[config.mk]
export PLATFORM = asap7
export DESIGN_NAME = pipeline_hazard_ctrl_flat
export DESIGN_NICKNAME = d
export VERILOG_FILES = /design/src/rtl/pipeline_hazard_ctrl_if.sv /design/src/rtl/pipeline_hazard_ctrl.sv /design/src/flat_wrapper.sv
export SDC_FILE = /design/constraint.sdc
export NUM_CORES = 1
export LEC_CHECK = 0
export BUFFER_PORTS_ARGS = -buffer_cell BUFx2_ASAP7_75t_R
export CAP_MARGIN = 20
export CORE_MARGIN = 0.75
export CORE_UTILIZATION = 54
export CORNER = TC
export CTS_CLUSTER_SIZE = 20
export DETAILED_ROUTE_END_ITERATION = 12
export PLACE_DENSITY = 0.89
export SLEW_MARGIN = 20
export SYNTH_ARGS = -nofsm -noshare
export SYNTH_HDL_FRONTEND = slang
export SYNTH_SLANG_ARGS = --single-unit
[constraint.sdc]
# times in ps, capacitances in fF
create_clock -name clk -period 500 [get_ports clk]
set_input_delay 50 -clock clk [delete_from_list [all_inputs] [get_ports clk]]
set_output_delay 50 -clock clk [all_outputs]
set_load 5 [all_outputs]
[src/rtl/pipeline_hazard_ctrl_if.sv]
// Hazard-control bundle between the pipeline datapath (master) and the hazard controller (slave).
// Carries decode/execute/writeback register info in, and stall/flush/PC/forwarding controls out.
interface pipeline_hazard_ctrl_if;
  localparam int unsigned REG_W = 3;
  localparam int unsigned FWD_W = 2;

  // Register usage reported by the pipeline stages
  logic [REG_W-1:0] d_rs1;
  logic [REG_W-1:0] d_rs2;
  logic             d_use_rs1;
  logic             d_use_rs2;
  logic [REG_W-1:0] e_rd;
  logic             e_reg_write;
  logic             e_mem_read;
  logic             e_multicycle;
  logic             e_branch_taken;
  logic [REG_W-1:0] w_rd;
  logic             w_reg_write;
  logic             halt_req;

  // Controls returned to the stage registers, PC and operand muxes
  logic             stall_F;
  logic             stall_D;
  logic             flush_F;
  logic             flush_D;
  logic             pc_write_en;
  logic             pc_sel_branch;
  logic             wb_suppress;
  logic             halt_ack;
  logic [FWD_W-1:0] fwd_a;
  logic [FWD_W-1:0] fwd_b;

  modport master (
    output d_rs1, d_rs2, d_use_rs1, d_use_rs2,
    output e_rd, e_reg_write, e_mem_read, e_multicycle, e_branch_taken,
    output w_rd, w_reg_write, halt_req,
    input  stall_F, stall_D, flush_F, flush_D, pc_write_en, pc_sel_branch,
    input  wb_suppress, halt_ack, fwd_a, fwd_b
  );

  modport slave (
    input  d_rs1, d_rs2, d_use_rs1, d_use_rs2,
    input  e_rd, e_reg_write, e_mem_read, e_multicycle, e_branch_taken,
    input  w_rd, w_reg_write, halt_req,
    output stall_F, stall_D, flush_F, flush_D, pc_write_en, pc_sel_branch,
    output wb_suppress, halt_ack, fwd_a, fwd_b
  );
endinterface

[src/rtl/pipeline_hazard_ctrl.sv]
// Central hazard controller: RAW stalls/forwarding, multi-cycle E sequencing, branch flush, debug halt/drain.
// Optional operand forwarding is enabled by defining HAZARD_FWD_EN.
module pipeline_hazard_ctrl #(
  parameter int unsigned MC_CYCLES = 4
) (
  input logic                  clk,
  input logic                  reset,
  pipeline_hazard_ctrl_if.slave hz
);
  localparam int unsigned CNT_W = 4;
  localparam int unsigned FWD_W = 2;
  localparam logic [CNT_W-1:0] CNT_LAST  = CNT_W'(MC_CYCLES - 1);
  localparam logic [CNT_W-1:0] CNT_DRAIN = CNT_W'(1);

  localparam logic [FWD_W-1:0] FWD_RF = 2'b00;
  localparam logic [FWD_W-1:0] FWD_E  = 2'b01;
  localparam logic [FWD_W-1:0] FWD_W_SEL = 2'b10;

  typedef enum logic [1:0] {RUN, MULTI, DRAIN, HALTED} state_t;

  state_t           state_q, state_d;
  logic [CNT_W-1:0] cnt_q, cnt_d;
  logic             halt_ack_q;

  logic             stall_f, stall_d, flush_f, flush_d;
  logic             pc_we, pc_br, wb_sup;
  logic [FWD_W-1:0] fwd_a_c, fwd_b_c;

  // Per-operand source matches against E and W destinations
  logic m_e_a, m_e_b, m_w_a, m_w_b;
  logic m_e, m_w, load_use, raw_stall;

  assign m_e_a = hz.e_reg_write && hz.d_use_rs1 && (hz.e_rd == hz.d_rs1);
  assign m_e_b = hz.e_reg_write && hz.d_use_rs2 && (hz.e_rd == hz.d_rs2);
  assign m_w_a = hz.w_reg_write && hz.d_use_rs1 && (hz.w_rd == hz.d_rs1);
  assign m_w_b = hz.w_reg_write && hz.d_use_rs2 && (hz.w_rd == hz.d_rs2);
  assign m_e      = m_e_a || m_e_b;
  assign m_w      = m_w_a || m_w_b;
  assign load_use = m_e && hz.e_mem_read;

`ifdef HAZARD_FWD_EN
  // Only a load in E cannot be bypassed; E result wins over W result
  assign raw_stall = load_use;

  always_comb begin
    fwd_a_c = FWD_RF;
    fwd_b_c = FWD_RF;
    if (m_e_a && !hz.e_mem_read) fwd_a_c = FWD_E;
    else if (m_w_a)              fwd_a_c = FWD_W_SEL;
    if (m_e_b && !hz.e_mem_read) fwd_b_c = FWD_E;
    else if (m_w_b)              fwd_b_c = FWD_W_SEL;
  end
`else
  assign raw_stall = m_e || m_w;
  assign fwd_a_c   = FWD_RF;
  assign fwd_b_c   = FWD_RF;
`endif

  always_ff @(posedge clk or posedge reset) begin
    if (reset) begin
      state_q    <= RUN;
      cnt_q      <= '0;
      halt_ack_q <= 1'b0;
    end else begin
      state_q    <= state_d;
      cnt_q      <= cnt_d;
      halt_ack_q <= (state_d == HALTED);
    end
  end

  // Next state and zero-latency stage controls
  always_comb begin
    state_d = state_q;
    cnt_d   = cnt_q;
    stall_f = 1'b0;
    stall_d = 1'b0;
    flush_f = 1'b0;
    flush_d = 1'b0;
    pc_we   = 1'b1;
    pc_br   = 1'b0;
    wb_sup  = 1'b0;

    case (state_q)
      RUN: begin
        if (!hz.e_branch_taken) begin
          if (hz.e_multicycle) begin
            stall_f = 1'b1;
            stall_d = 1'b1;
            wb_sup  = 1'b1;
            pc_we   = 1'b0;
            state_d = MULTI;
            cnt_d   = CNT_W'(1);
          end else if (raw_stall) begin
            stall_f = 1'b1;
            flush_d = 1'b1;
            pc_we   = 1'b0;
          end else if (hz.halt_req) begin
            state_d = DRAIN;
            cnt_d   = '0;
          end
        end
      end
      MULTI: begin
        if (cnt_q < CNT_LAST) begin
          stall_f = 1'b1;
          stall_d = 1'b1;
          wb_sup  = 1'b1;
          pc_we   = 1'b0;
          cnt_d   = cnt_q + CNT_W'(1);
        end else begin
          state_d = RUN;
          cnt_d   = '0;
        end
      end
      DRAIN: begin
        stall_f = 1'b1;
        flush_d = 1'b1;
        pc_we   = 1'b0;
        cnt_d   = cnt_q + CNT_W'(1);
        if (!hz.halt_req) begin
          state_d = RUN;
          cnt_d   = '0;
        end else if (cnt_q == CNT_DRAIN) begin
          state_d = HALTED;
          cnt_d   = '0;
        end
      end
      HALTED: begin
        stall_f = 1'b1;
        flush_d = 1'b1;
        pc_we   = 1'b0;
        if (!hz.halt_req) state_d = RUN;
      end
      default: begin
        state_d = RUN;
        cnt_d   = '0;
      end
    endcase

    // A taken branch redirects everywhere except inside a multi-cycle op
    if (hz.e_branch_taken && (state_q != MULTI)) begin
      flush_f = 1'b1;
      flush_d = 1'b1;
      pc_br   = 1'b1;
      pc_we   = 1'b1;
      stall_f = 1'b0;
      stall_d = 1'b0;
      wb_sup  = 1'b0;
    end

    if (reset) begin
      stall_f = 1'b0;
      stall_d = 1'b0;
      flush_f = 1'b0;
      flush_d = 1'b0;
      pc_we   = 1'b0;
      pc_br   = 1'b0;
      wb_sup  = 1'b0;
    end
  end

  assign hz.stall_F       = stall_f;
  assign hz.stall_D       = stall_d;
  assign hz.flush_F       = flush_f;
  assign hz.flush_D       = flush_d;
  assign hz.pc_write_en   = pc_we;
  assign hz.pc_sel_branch = pc_br;
  assign hz.wb_suppress   = wb_sup;
  assign hz.halt_ack      = halt_ack_q;
  assign hz.fwd_a         = reset ? FWD_RF : fwd_a_c;
  assign hz.fwd_b         = reset ? FWD_RF : fwd_b_c;

endmodule

[src/flat_wrapper.sv]
// flat-port wrapper written by rule: the top's interface ports become plain ports
module pipeline_hazard_ctrl_flat 
#(
  parameter int unsigned MC_CYCLES = 4
)
  (clk, reset, hz_d_rs1, hz_d_rs2, hz_d_use_rs1, hz_d_use_rs2, hz_e_rd, hz_e_reg_write, hz_e_mem_read, hz_e_multicycle, hz_e_branch_taken, hz_w_rd, hz_w_reg_write, hz_halt_req, hz_stall_F, hz_stall_D, hz_flush_F, hz_flush_D, hz_pc_write_en, hz_pc_sel_branch, hz_wb_suppress, hz_halt_ack, hz_fwd_a, hz_fwd_b);
  pipeline_hazard_ctrl_if hz_i ();
  input logic clk;
  input logic reset;
  input wire logic [$bits(hz_i.d_rs1)-1:0] hz_d_rs1;
  input wire logic [$bits(hz_i.d_rs2)-1:0] hz_d_rs2;
  input wire logic [$bits(hz_i.d_use_rs1)-1:0] hz_d_use_rs1;
  input wire logic [$bits(hz_i.d_use_rs2)-1:0] hz_d_use_rs2;
  input wire logic [$bits(hz_i.e_rd)-1:0] hz_e_rd;
  input wire logic [$bits(hz_i.e_reg_write)-1:0] hz_e_reg_write;
  input wire logic [$bits(hz_i.e_mem_read)-1:0] hz_e_mem_read;
  input wire logic [$bits(hz_i.e_multicycle)-1:0] hz_e_multicycle;
  input wire logic [$bits(hz_i.e_branch_taken)-1:0] hz_e_branch_taken;
  input wire logic [$bits(hz_i.w_rd)-1:0] hz_w_rd;
  input wire logic [$bits(hz_i.w_reg_write)-1:0] hz_w_reg_write;
  input wire logic [$bits(hz_i.halt_req)-1:0] hz_halt_req;
  output wire logic [$bits(hz_i.stall_F)-1:0] hz_stall_F;
  output wire logic [$bits(hz_i.stall_D)-1:0] hz_stall_D;
  output wire logic [$bits(hz_i.flush_F)-1:0] hz_flush_F;
  output wire logic [$bits(hz_i.flush_D)-1:0] hz_flush_D;
  output wire logic [$bits(hz_i.pc_write_en)-1:0] hz_pc_write_en;
  output wire logic [$bits(hz_i.pc_sel_branch)-1:0] hz_pc_sel_branch;
  output wire logic [$bits(hz_i.wb_suppress)-1:0] hz_wb_suppress;
  output wire logic [$bits(hz_i.halt_ack)-1:0] hz_halt_ack;
  output wire logic [$bits(hz_i.fwd_a)-1:0] hz_fwd_a;
  output wire logic [$bits(hz_i.fwd_b)-1:0] hz_fwd_b;
  assign hz_i.d_rs1 = hz_d_rs1;
  assign hz_i.d_rs2 = hz_d_rs2;
  assign hz_i.d_use_rs1 = hz_d_use_rs1;
  assign hz_i.d_use_rs2 = hz_d_use_rs2;
  assign hz_i.e_rd = hz_e_rd;
  assign hz_i.e_reg_write = hz_e_reg_write;
  assign hz_i.e_mem_read = hz_e_mem_read;
  assign hz_i.e_multicycle = hz_e_multicycle;
  assign hz_i.e_branch_taken = hz_e_branch_taken;
  assign hz_i.w_rd = hz_w_rd;
  assign hz_i.w_reg_write = hz_w_reg_write;
  assign hz_i.halt_req = hz_halt_req;
  assign hz_stall_F = hz_i.stall_F;
  assign hz_stall_D = hz_i.stall_D;
  assign hz_flush_F = hz_i.flush_F;
  assign hz_flush_D = hz_i.flush_D;
  assign hz_pc_write_en = hz_i.pc_write_en;
  assign hz_pc_sel_branch = hz_i.pc_sel_branch;
  assign hz_wb_suppress = hz_i.wb_suppress;
  assign hz_halt_ack = hz_i.halt_ack;
  assign hz_fwd_a = hz_i.fwd_a;
  assign hz_fwd_b = hz_i.fwd_b;
  pipeline_hazard_ctrl #(.MC_CYCLES(MC_CYCLES)) u_core (.clk(clk), .reset(reset), .hz(hz_i));
endmodule
==> results of run 1 <==
==> path summary, 6_finish.rpt <==
path / end / slack [ps] / depth (start not counted)
setup reg to reg: u_core.cnt_q[1] / 249 / 5
setup / recovery: hz_pc_write_en / 151 / 6
hold reg to reg: u_core.cnt_q[1] / 73 / 1
min in group clk: u_core.state_q[1] / 34 / 2
hold / removal: u_core.hz.halt_ack / 31 / 2
max in group asynchronous: u_core.cnt_q[1] / 447 / 2
==> metrics by stage <==
step / cell area [µm²] / hold WS [ps]
detailed placement: 14.2 / 72.6
global route: 14.5 / 33.1
global placement: 14.2 / 71.7
CTS: 14.5 / 31.5
floorplan: 11.9 / 45.8
finish: 14.5 / 31.1
==> logic make-up after synthesis <==
family,synth area share
AO/OA/AOI/OAI,0.215
AND/OR/NAND/NOR,0.238
buffers and inverters,0.115
other,0.00759
flip-flops,0.230
XOR/XNOR,0.195
==> registers in the layout (all words and copies together) (netlist names) <==
register / count
u_core.cnt_q: 4
u_core.hz.halt_ack: 1
u_core.state_q: 2
==> cells in the final DEF (no fill, tap or decap) <==
master and count:
OR2x2 3, DFFASRHQNx1 7, NOR2x1 1, INVx1 14, OA21x2 3, NAND2x1 8, XNOR2x2 2, AO221x2 1
BUFx2 32, XOR2x2 12, AO221x1 1, OAI21x1 2, TIELOx1 4, OA211x2 2, AO32x2 1, AO21x1 6
AO22x2 1, AOI221x1 1, AND3x1 5, AND4x2 2, AOI22x1 1, AND2x2 5, OR3x1 2, TIEHIx1 7
AOI21x1 1, AO22x1 1, OR4x1 4
==> power groups by stage <==
| stage | registers [µW] | logic, µW | clock network [µW] |
|---|---|---|---|
| 2_1_floorplan | 22.2 | 70.5 | 0 |
| 3_3_place_gp | 28.5 | 72.0 | 0 |
| 3_5_place_dp | 28.7 | 72.7 | 0 |
| 4_1_cts | 28.3 | 72.8 | 14.4 |
| 5_1_grt | 29.1 | 76.5 | 15.4 |
| 6_report | 28.4 | 72.8 | 14.2 |
==> routing by layer <==
layer / GRT usage / up-vias
M4: 0.0393 / 26
M5: 0.0248 / 0
M1: - / 371
M2: 0.164 / 452
M3: 0.161 / 65
M7: 0 / -
M6: 0 / 0
==> area by class of cell <==
| class | instances | area, µm² | area share |
|---|---|---|---|
| multi-input cells | 65 | 7.46 | 0.516 |
| flip-flops and latches | 7 | 2.65 | 0.183 |
| repair buffers | 28 | 2.04 | 0.141 |
| well taps | 32 | 0.933 | 0.0645 |
| inverters | 14 | 0.612 | 0.0423 |
| tie cells | 11 | 0.481 | 0.0332 |
| clock buffers | 4 | 0.292 | 0.0201 |
==> summary.txt, run 1 <==
Fin cells - 161
CTS Root Cell - BUFx2
Async SR Flop Fraction - 1.00
Total Power - 115 µW
Worst-path maximum fanout - 9
Synth Area per Inst - 0.119 µm²
M4 WL - 25 µm
CTS tree - built
Cells after Synth - 97
H-tree levels - 1
Fin. Hold Viols - 0
Largest net degree at the start of global routing - 11
Number of vias per cell - 5.68
IO Port Bufs - 28
Setup slack after layout - 151 ps
Synthesis-stage register bit count - 7
Setup WS pre-CTS - 195 ps
Status - completed
Leakage power - 0.0102 µW
Max Used Layer - M5
Core footprint - 19.8 µm²
Initial Util - 0.582
Fillers - 118
GR Overflow Total - 0
Seq pwr share - 0.246
Final Util - 0.730
Most area-consuming cells after synthesis - DFFASRHQNx1 (23%), XOR2x2 (17%), NAND2x1 (6.1%), INVx1 (5.3%), AO21x1 (4.6%)
Number of global-route vias before repair - 890
Crit end category - output pin
Comb pwr share - 0.631
Clock power share - 0.123
Sw power - 51.0 µW
Peak VDD IR - 3370 µV
PD cells - 7970 nW/µm²
Final HPWL DP - 187 µm
Routed wire length - 211 µm
Fmax - 2.86 GHz
Post-CTS setup buffer count - 0
Clk sink count - 7
Avg WL per Cell - 1.31 µm
Placed Instances - 157
Internal - 64.4 µW
M2 Wirelength - 69 µm
Required time of the critical path - 450 ps
Post-synth top cells - INVx1 (14), XOR2x2 (12), NAND2x1 (8), BUFx2 (7), DFFASRHQNx1 (7)
Reg clk slew, reported paths - 16 ps
Die X - 6.12 µm
Via count - 914
CP max stage cell - DFFASRHQNx1
Synth Cell Area - 11.5 µm²
Ports - 34
Sequential area share after synthesis - 0.230
Bufs on Longest Clock Path - 2
Final ANT Viol Nets - 0
Library cells used by synthesis - 29
Crit Path Category - reg -> out
Max_slew headroom - 0.749
Count leader, synth - INVx1
Post-layout min period - 349 ps
Final Setup Violations - 0
Global placer's final weighted congestion - 0.488
Num CTS Buffers - 3
Crit-path cells - INVx1 > AND4x2 > OAI21x1 > AO22x1 > AND2x2 > BUFx2
Ys flop type - DFFASRHQNx1
Standard-cell rows - 16
Largest area contributor in the netlist - DFFASRHQNx1
Clk_skew - 2.37 ps
Syn. warnings - 1
Post_cts resized - 0
Setup TNS - 0 ps
Die Area - 37.5 µm²
DRC - 0
Hold Crit Class - in -> async
WP buf/inv - 2
Final Cycle Share - 0.699
Routed M3 length - 103 µm
Crit start category - flip-flop
Die height - 6.12 µm
Critical R2R Launch - u_core.state_q[1]
Detailed Route Iter0 Violations - 21
Worst Setup SP - u_core.state_q[0]
CTS Hold Bufs - 0
Kind of cell adding the most delay to the critical path - flip-flops
Max Cap Violations - 0
Switching share of power - 0.442
Diodes inserted - 0
Slew @ Worst Pin - 80.3 ps
# nets final - 152
Area grow syn2layout - 25.5%
TritonRoute pass-1 iters - 2
Max stage delay on crit path - 85 ps
RSZ-0062 raised after global routing - false
First-pass GRT wire length - 364 µm
Critical Path AT - 299 ps
Final Max Slew Viols - 0
Global-route usage over all layers - 0.0793
Top-area cell type share of the netlist area - 0.230
Worst skew pair latency - 38 ps
Share of layout cells above drive strength 1 - 0.496
No activity file was read; power rests on OpenSTA's default activity.
==> run 2, diff against run 1 <==
Settings changed: CORE_UTILIZATION 54 to 50, PLACE_DENSITY 0.89 to 0.84.
Clock period 500 ps to 356 ps, I/O delays scaled along.
==> summary.txt, run 2 (synthesis gave the netlist of run 1 again) <==
Status - completed
H-tree levels - 1 (unchanged)
First-pass GRT wire length - 384 µm (+5.5%)
Via count - 942 (+3.1%)
Register Area - 2.65 µm² (unchanged)
Avg WL per Cell - 1.35 µm (+2.8%)
Die Area - 39.7 µm² (+6.0%)
Number of vias per cell - 5.74 (+1.2%)
Max Cap Violations - 0 (unchanged)
Final Cycle Share - 0.870
Critical Path AT - 274 ps (-25 ps)
Comb pwr share - 0.657 (+0.026)
Global-route usage over all layers - 0.0722 (-0.00708)
Routed wire length - 221 µm (+4.7%)
Largest net degree at the start of global routing - 11 (unchanged)
Internal - 92.4 µW (+44%)
Crit-path cells - AND4x2 > OAI21x1 > AO22x1 > AND2x2 > BUFx2
Clk sink count - 7 (unchanged)
CP max stage cell - DFFASRHQNx1
GR Overflow Total - 0 (unchanged)
Final Cell Area - 14.6 µm² (+1.0%)
DRC - 0 (unchanged)
Initial Util - 0.529 (-0.0529)
Crit start category - flip-flop
CTS tree - built
Number of global-route vias before repair - 945 (+6.2%)
Clock power share - 0.119 (-0.004)
Final HPWL DP - 191 µm (+2.1%)
Worst skew pair latency - 37 ps (about the same)
CTS Root Cell - BUFx2
Share of layout cells above drive strength 1 - 0.500 (+0.00388)
Slew @ Worst Pin - 81.5 ps (+1.13 ps)
Bufs on Longest Clock Path - 2 (unchanged)
Diodes inserted - 0 (unchanged)
Placed Area - 14.3 µm² (+1.0%)
Kind of cell adding the most delay to the critical path - flip-flops
Clk_skew - 2.26 ps (-0.110 ps)
Setup slack after layout - 46.2 ps (-104 ps)
Max stage delay on crit path - 90 ps (+5 ps)
Core footprint - 21.8 µm² (+10%)
# nets final - 153 (+0.66%)
Global placer's final weighted congestion - 0.501 (+2.6%)
Die height - 6.30 µm (+3.0%)
Max reg flops - 4 (unchanged)
Max_slew headroom - 0.745 (-0.00354)
PD cells - 11300 nW/µm² (+42%)
Peak VDD IR - 3840 µV (+14%)
Most frequent cells in the layout - BUFx2 (32), INVx1 (14), XOR2x2 (12)
Switching share of power - 0.441 (-0.000733)
Fillers - 130 (+10%)
Post-CTS setup buffer count - 0 (unchanged)
Crit Path Category - reg -> out
Setup WS pre-CTS - 89.5 ps (-105 ps)
Fin. Hold Viols - 0 (unchanged)
CTS Hold Bufs - 0 (unchanged)
Sw power - 73.0 µW (+43%)
Area grow syn2layout - 26.8%
Leakage power - 0.0103 µW (+1.0%)
Multi-input logic area - 7.46 µm² (unchanged)
Setup TNS - 0 ps (unchanged)
RSZ-0062 raised after global routing - false
TritonRoute pass-1 iters - 4 (+2)
Post-layout min period - 310 ps
Reg clk slew, reported paths - 15 ps (about the same)
Hold Crit Class - in -> async
IO Port Bufs - 28 (unchanged)
Required time of the critical path - 320 ps (-130 ps)
Ports - 34 (unchanged)
Commonest non-fill, non-tap cell in the layout - BUFx2
Final ANT Viol Nets - 0 (unchanged)
Worst-path maximum fanout - 10 (+1)
Top reg by flops - u_core.cnt_q
Crit end category - output pin
Num CTS Buffers - 3 (unchanged)
Seq pwr share - 0.224 (-0.022)
Standard-cell rows - 17 (+1)
Die X - 6.30 µm (+3.0%)
Final Setup Violations - 0 (unchanged)
Detailed Route Iter0 Violations - 10 (-52%)
Final Max Slew Viols - 0 (unchanged)
WP buf/inv - 1 (-1)
Post_cts resized - 0 (unchanged)
Fmax - 3.23 GHz
==> run 2: final timing paths <==
check	startpoint	to	slack, ps	cells past startpoint
worst max-delay path	u_core.state_q[1]	hz_pc_write_en	46	5
worst min-delay path	reset	u_core.state_q[1]	16	2
worst max register to register	u_core.state_q[1]	u_core.cnt_q[1]	110	5
worst min register to register	u_core.cnt_q[1]	u_core.cnt_q[1]	74	1
max in group asynchronous	reset	u_core.cnt_q[2]	319	2
min in group clk	hz_halt_req	u_core.state_q[1]	23	2
==> run 2: power by group through the flow <==
stage	combinational, µW	sequential, µW	clock [µW]
3_5_place_dp	108	37.4	0
3_3_place_gp	107	37.4	0
4_1_cts	109	37.0	19.5
5_1_grt	114	37.7	20.5
6_report	109	37.1	19.6
2_1_floorplan	99.0	31.1	0
==> run 2: through the flow <==
step           utilization  cells  total power, µW  hold WS (ps)
2_1_floorplan            -    106              130          31.4
4_1_cts              0.670    164              165          17.5
5_1_grt              0.670    164              172          19.8
3_3_place_gp         0.657    160              144          58.4
6_report             0.670    164              165          16.3
3_5_place_dp         0.657    160              146          58.8
==> run 2: layout make-up <==
class	instances	area share
clock buffer	4	0.0199
multi-input combinational	65	0.510
inverter	14	0.0419
sequential	7	0.181
timing repair buffer	29	0.146
tap	34	0.0678
tie	11	0.0329
==> run 2: per-layer routing <==
metal,track usage,share of wire,routed length (µm)
M2,0.151,0.32,71
M6,0,0,0
M3,0.143,0.51,112
M7,0,0,0
M5,0.0388,0.068,15
M4,0.0187,0.10,22
==> run 3, diff against run 2 <==
Settings changed: ABC_AREA from default to 1, CORE_UTILIZATION 50 to 51.
==> summary.txt, run 3 <==
Status - completed
CTS tree - built
Global placer's final weighted congestion - 0.500 (-0.24%)
Commonest non-fill, non-tap cell in the layout - BUFx2
Max Cap Violations - 0 (unchanged)
Peak VDD IR - 4630 µV (+21%)
Top-area cell type share of the netlist area - 0.202 (-0.0281)
Max stage delay on crit path - 87 ps (-3 ps)
Crit Path Category - reg -> out
Number of vias per cell - 5.18 (-9.8%)
Switching share of power - 0.503 (+0.0615)
Diodes inserted - 0 (unchanged)
Final Max Slew Viols - 0 (unchanged)
Avg WL per Cell - 1.22 µm (-9.7%)
Hold Crit Class - in -> async
Leakage power - 0.0114 µW (+11%)
Comb pwr share - 0.675 (+0.018)
CTS Hold Bufs - 0 (unchanged)
Synth Cell Area - 13.1 µm² (+14%)
Post-layout min period - 316 ps (+6.15 ps)
Sw power - 86.9 µW (+19%)
Crit start category - flip-flop
Top reg by flops - u_core.cnt_q
Library cells used by synthesis - 25 (-14%)
Reg clk slew, reported paths - 16 ps (about the same)
Critical R2R Launch - u_core.state_q[0]
Max_slew headroom - 0.771 (+0.0256)
Post-CTS setup buffer count - 0 (unchanged)
Initial Util - 0.538 (+0.00950)
Fin. Hold Viols - 0 (unchanged)
Detailed Route Iter0 Violations - 19 (+9)
RSZ-0062 raised after global routing - false
Worst skew pair latency - 38 ps (about the same)
First-pass GRT wire length - 391 µm (+1.8%)
Crit-path cells - AND3x4 > INVx1 > AOI21x1 > OA21x2 > BUFx2
CTS Root Cell - BUFx2
Most frequent cells in the layout - BUFx2 (32), NOR2x1 (17), INVx1 (16), NAND2x1 (16), XOR2x2 (12)
Area grow syn2layout - 25.4%
Post-synth top cells - NOR2x1 (17), INVx1 (16), NAND2x1 (16), XOR2x2 (12)
Ys flop type - DFFASRHQNx1
Die Area - 43.2 µm² (+8.9%)
H-tree levels - 1 (unchanged)
Seq pwr share - 0.209 (-0.015)
Number of global-route vias before repair - 992 (+5.0%)
Routed wire length - 225 µm (+1.8%)
Largest area contributor in the netlist - DFFASRHQNx1
# nets final - 172 (+12%)
Share of layout cells above drive strength 1 - 0.389 (-0.111)
Required time of the critical path - 320 ps (about the same)
Placed Area - 16.2 µm² (+13%)
CP max stage cell - DFFASRHQNx1
Sequential area share after synthesis - 0.202 (-0.0281)
Max reg flops - 4 (unchanged)
Critical Path AT - 280 ps (+6 ps)
Cells after Synth - 114 (+18%)
Standard-cell rows - 18 (+1)
Total Power - 173 µW (+4.5%)
Bufs on Longest Clock Path - 2 (unchanged)
Final Cell Area - 16.5 µm² (+13%)
Fin Hold WS - 17.8 ps (+1.47 ps)
Die height - 6.58 µm (+4.3%)
Clk_skew - 2.97 ps (+0.706 ps)
Final HPWL DP - 209 µm (+9.2%)
Count leader, synth - NOR2x1
Synthesis-stage register bit count - 7 (unchanged)
Most area-consuming cells after synthesis - DFFASRHQNx1 (20%), XOR2x2 (15%), NOR2x1 (11%), NAND2x1 (11%), OAI21x1 (6.2%)
Ports - 34 (unchanged)
DRC - 0 (unchanged)
Worst reg2reg path depth - 6 (+1)
Internal - 86.0 µW (-7.0%)
TritonRoute pass-1 iters - 2 (-2)
Final Setup Violations - 0 (unchanged)
Slew @ Worst Pin - 73.3 ps (-8.21 ps)
Post_cts resized - 0 (unchanged)
GR Overflow Total - 0 (unchanged)
Global-route usage over all layers - 0.0724 (+0.000242)
Synth Area per Inst - 0.115 µm² (-3.1%)
Final ANT Viol Nets - 0 (unchanged)
Syn. warnings - 1 (unchanged)
Die X - 6.58 µm (+4.3%)
Largest net degree at the start of global routing - 9 (-2)
Fmax - 3.16 GHz (-1.9%)
Via count - 958 (+1.7%)
Worst-path maximum fanout - 6 (-4)
Crit end category - output pin
PD cells - 10500 nW/µm² (-7.2%)
Clock power share - 0.116 (-0.003)
Worst Setup SP - u_core.state_q[0]
Num CTS Buffers - 3 (unchanged)
Clk sink count - 7 (unchanged)
Final Util - 0.675 (+0.00457)
Async SR Flop Fraction - 1.00 (unchanged)
Setup TNS - 0 ps (unchanged)
Final Cycle Share - 0.888 (+0.0173)
Core footprint - 24.4 µm² (+12%)
IO Port Bufs - 28 (unchanged)
[run 3: final cells by class]
cell class / count / area, µm²
clock buffer: 4 / 0.292
fill: 154 / 7.93
inverter: 18 / 0.816
multi-input combinational: 81 / 9.14
sequential: 7 / 2.65
tap: 36 / 1.05
tie: 11 / 0.481
timing repair buffer: 28 / 2.04
[run 3: metrics by stage]
stage,setup slack [ps],std cells
after floorplan,79.7,123
after global routing,32.8,185
after CTS,40.3,185
final,40.0,185
after detailed placement,82.5,181
after global placement,84.7,181
[run 3: critical path: cells and delay by family, from the launching register on]
family	cells	cell delay, ps
compound gates	2	60
simple gates	1	48
flops	1	87
buf+inv	2	47
[run 3: logic make-up (layout without fill, tap and decap cells)]
kind of cell	count (synthesis)	count (layout)	synth area share
flops	7	7	0.202
other cells	2	11	0.00666
xor+xnor	13	13	0.160
buf+inv	24	50	0.0954
compound gates	18	18	0.160
simple gates	50	50	0.376
[run 3: power groups by stage]
stage | clock, µW | combinational, µW | sequential (µW)
6_report | 20.0 | 117 | 36.1
5_1_grt | 21.1 | 123 | 36.5
4_1_cts | 20.0 | 117 | 36.1
3_5_place_dp | 0 | 117 | 36.4
3_3_place_gp | 0 | 114 | 36.2
2_1_floorplan | 0 | 100 | 35.1
[run 3: routing by layer]
layer  up-vias  global-route usage  routed length [µm]  share of wire
M1         405                   -                   -              -
M2         486               0.127                  74           0.33
M3          51               0.166                 123           0.55
M4          16              0.0180                  14          0.062
M5           0              0.0393                  12          0.053
M6           0                   0                   0              0
M7           -                   0                   0              0
[run 3: path summary, 6_finish.rpt]
path                       slack [ps]                 end
setup reg to reg                  116     u_core.cnt_q[0]
hold / removal                     18     u_core.cnt_q[1]
max in group asynchronous         316  u_core.hz.halt_ack
setup / recovery                   40          hz_flush_D
hold reg to reg                    79     u_core.cnt_q[1]
min in group clk                   36   u_core.state_q[1]
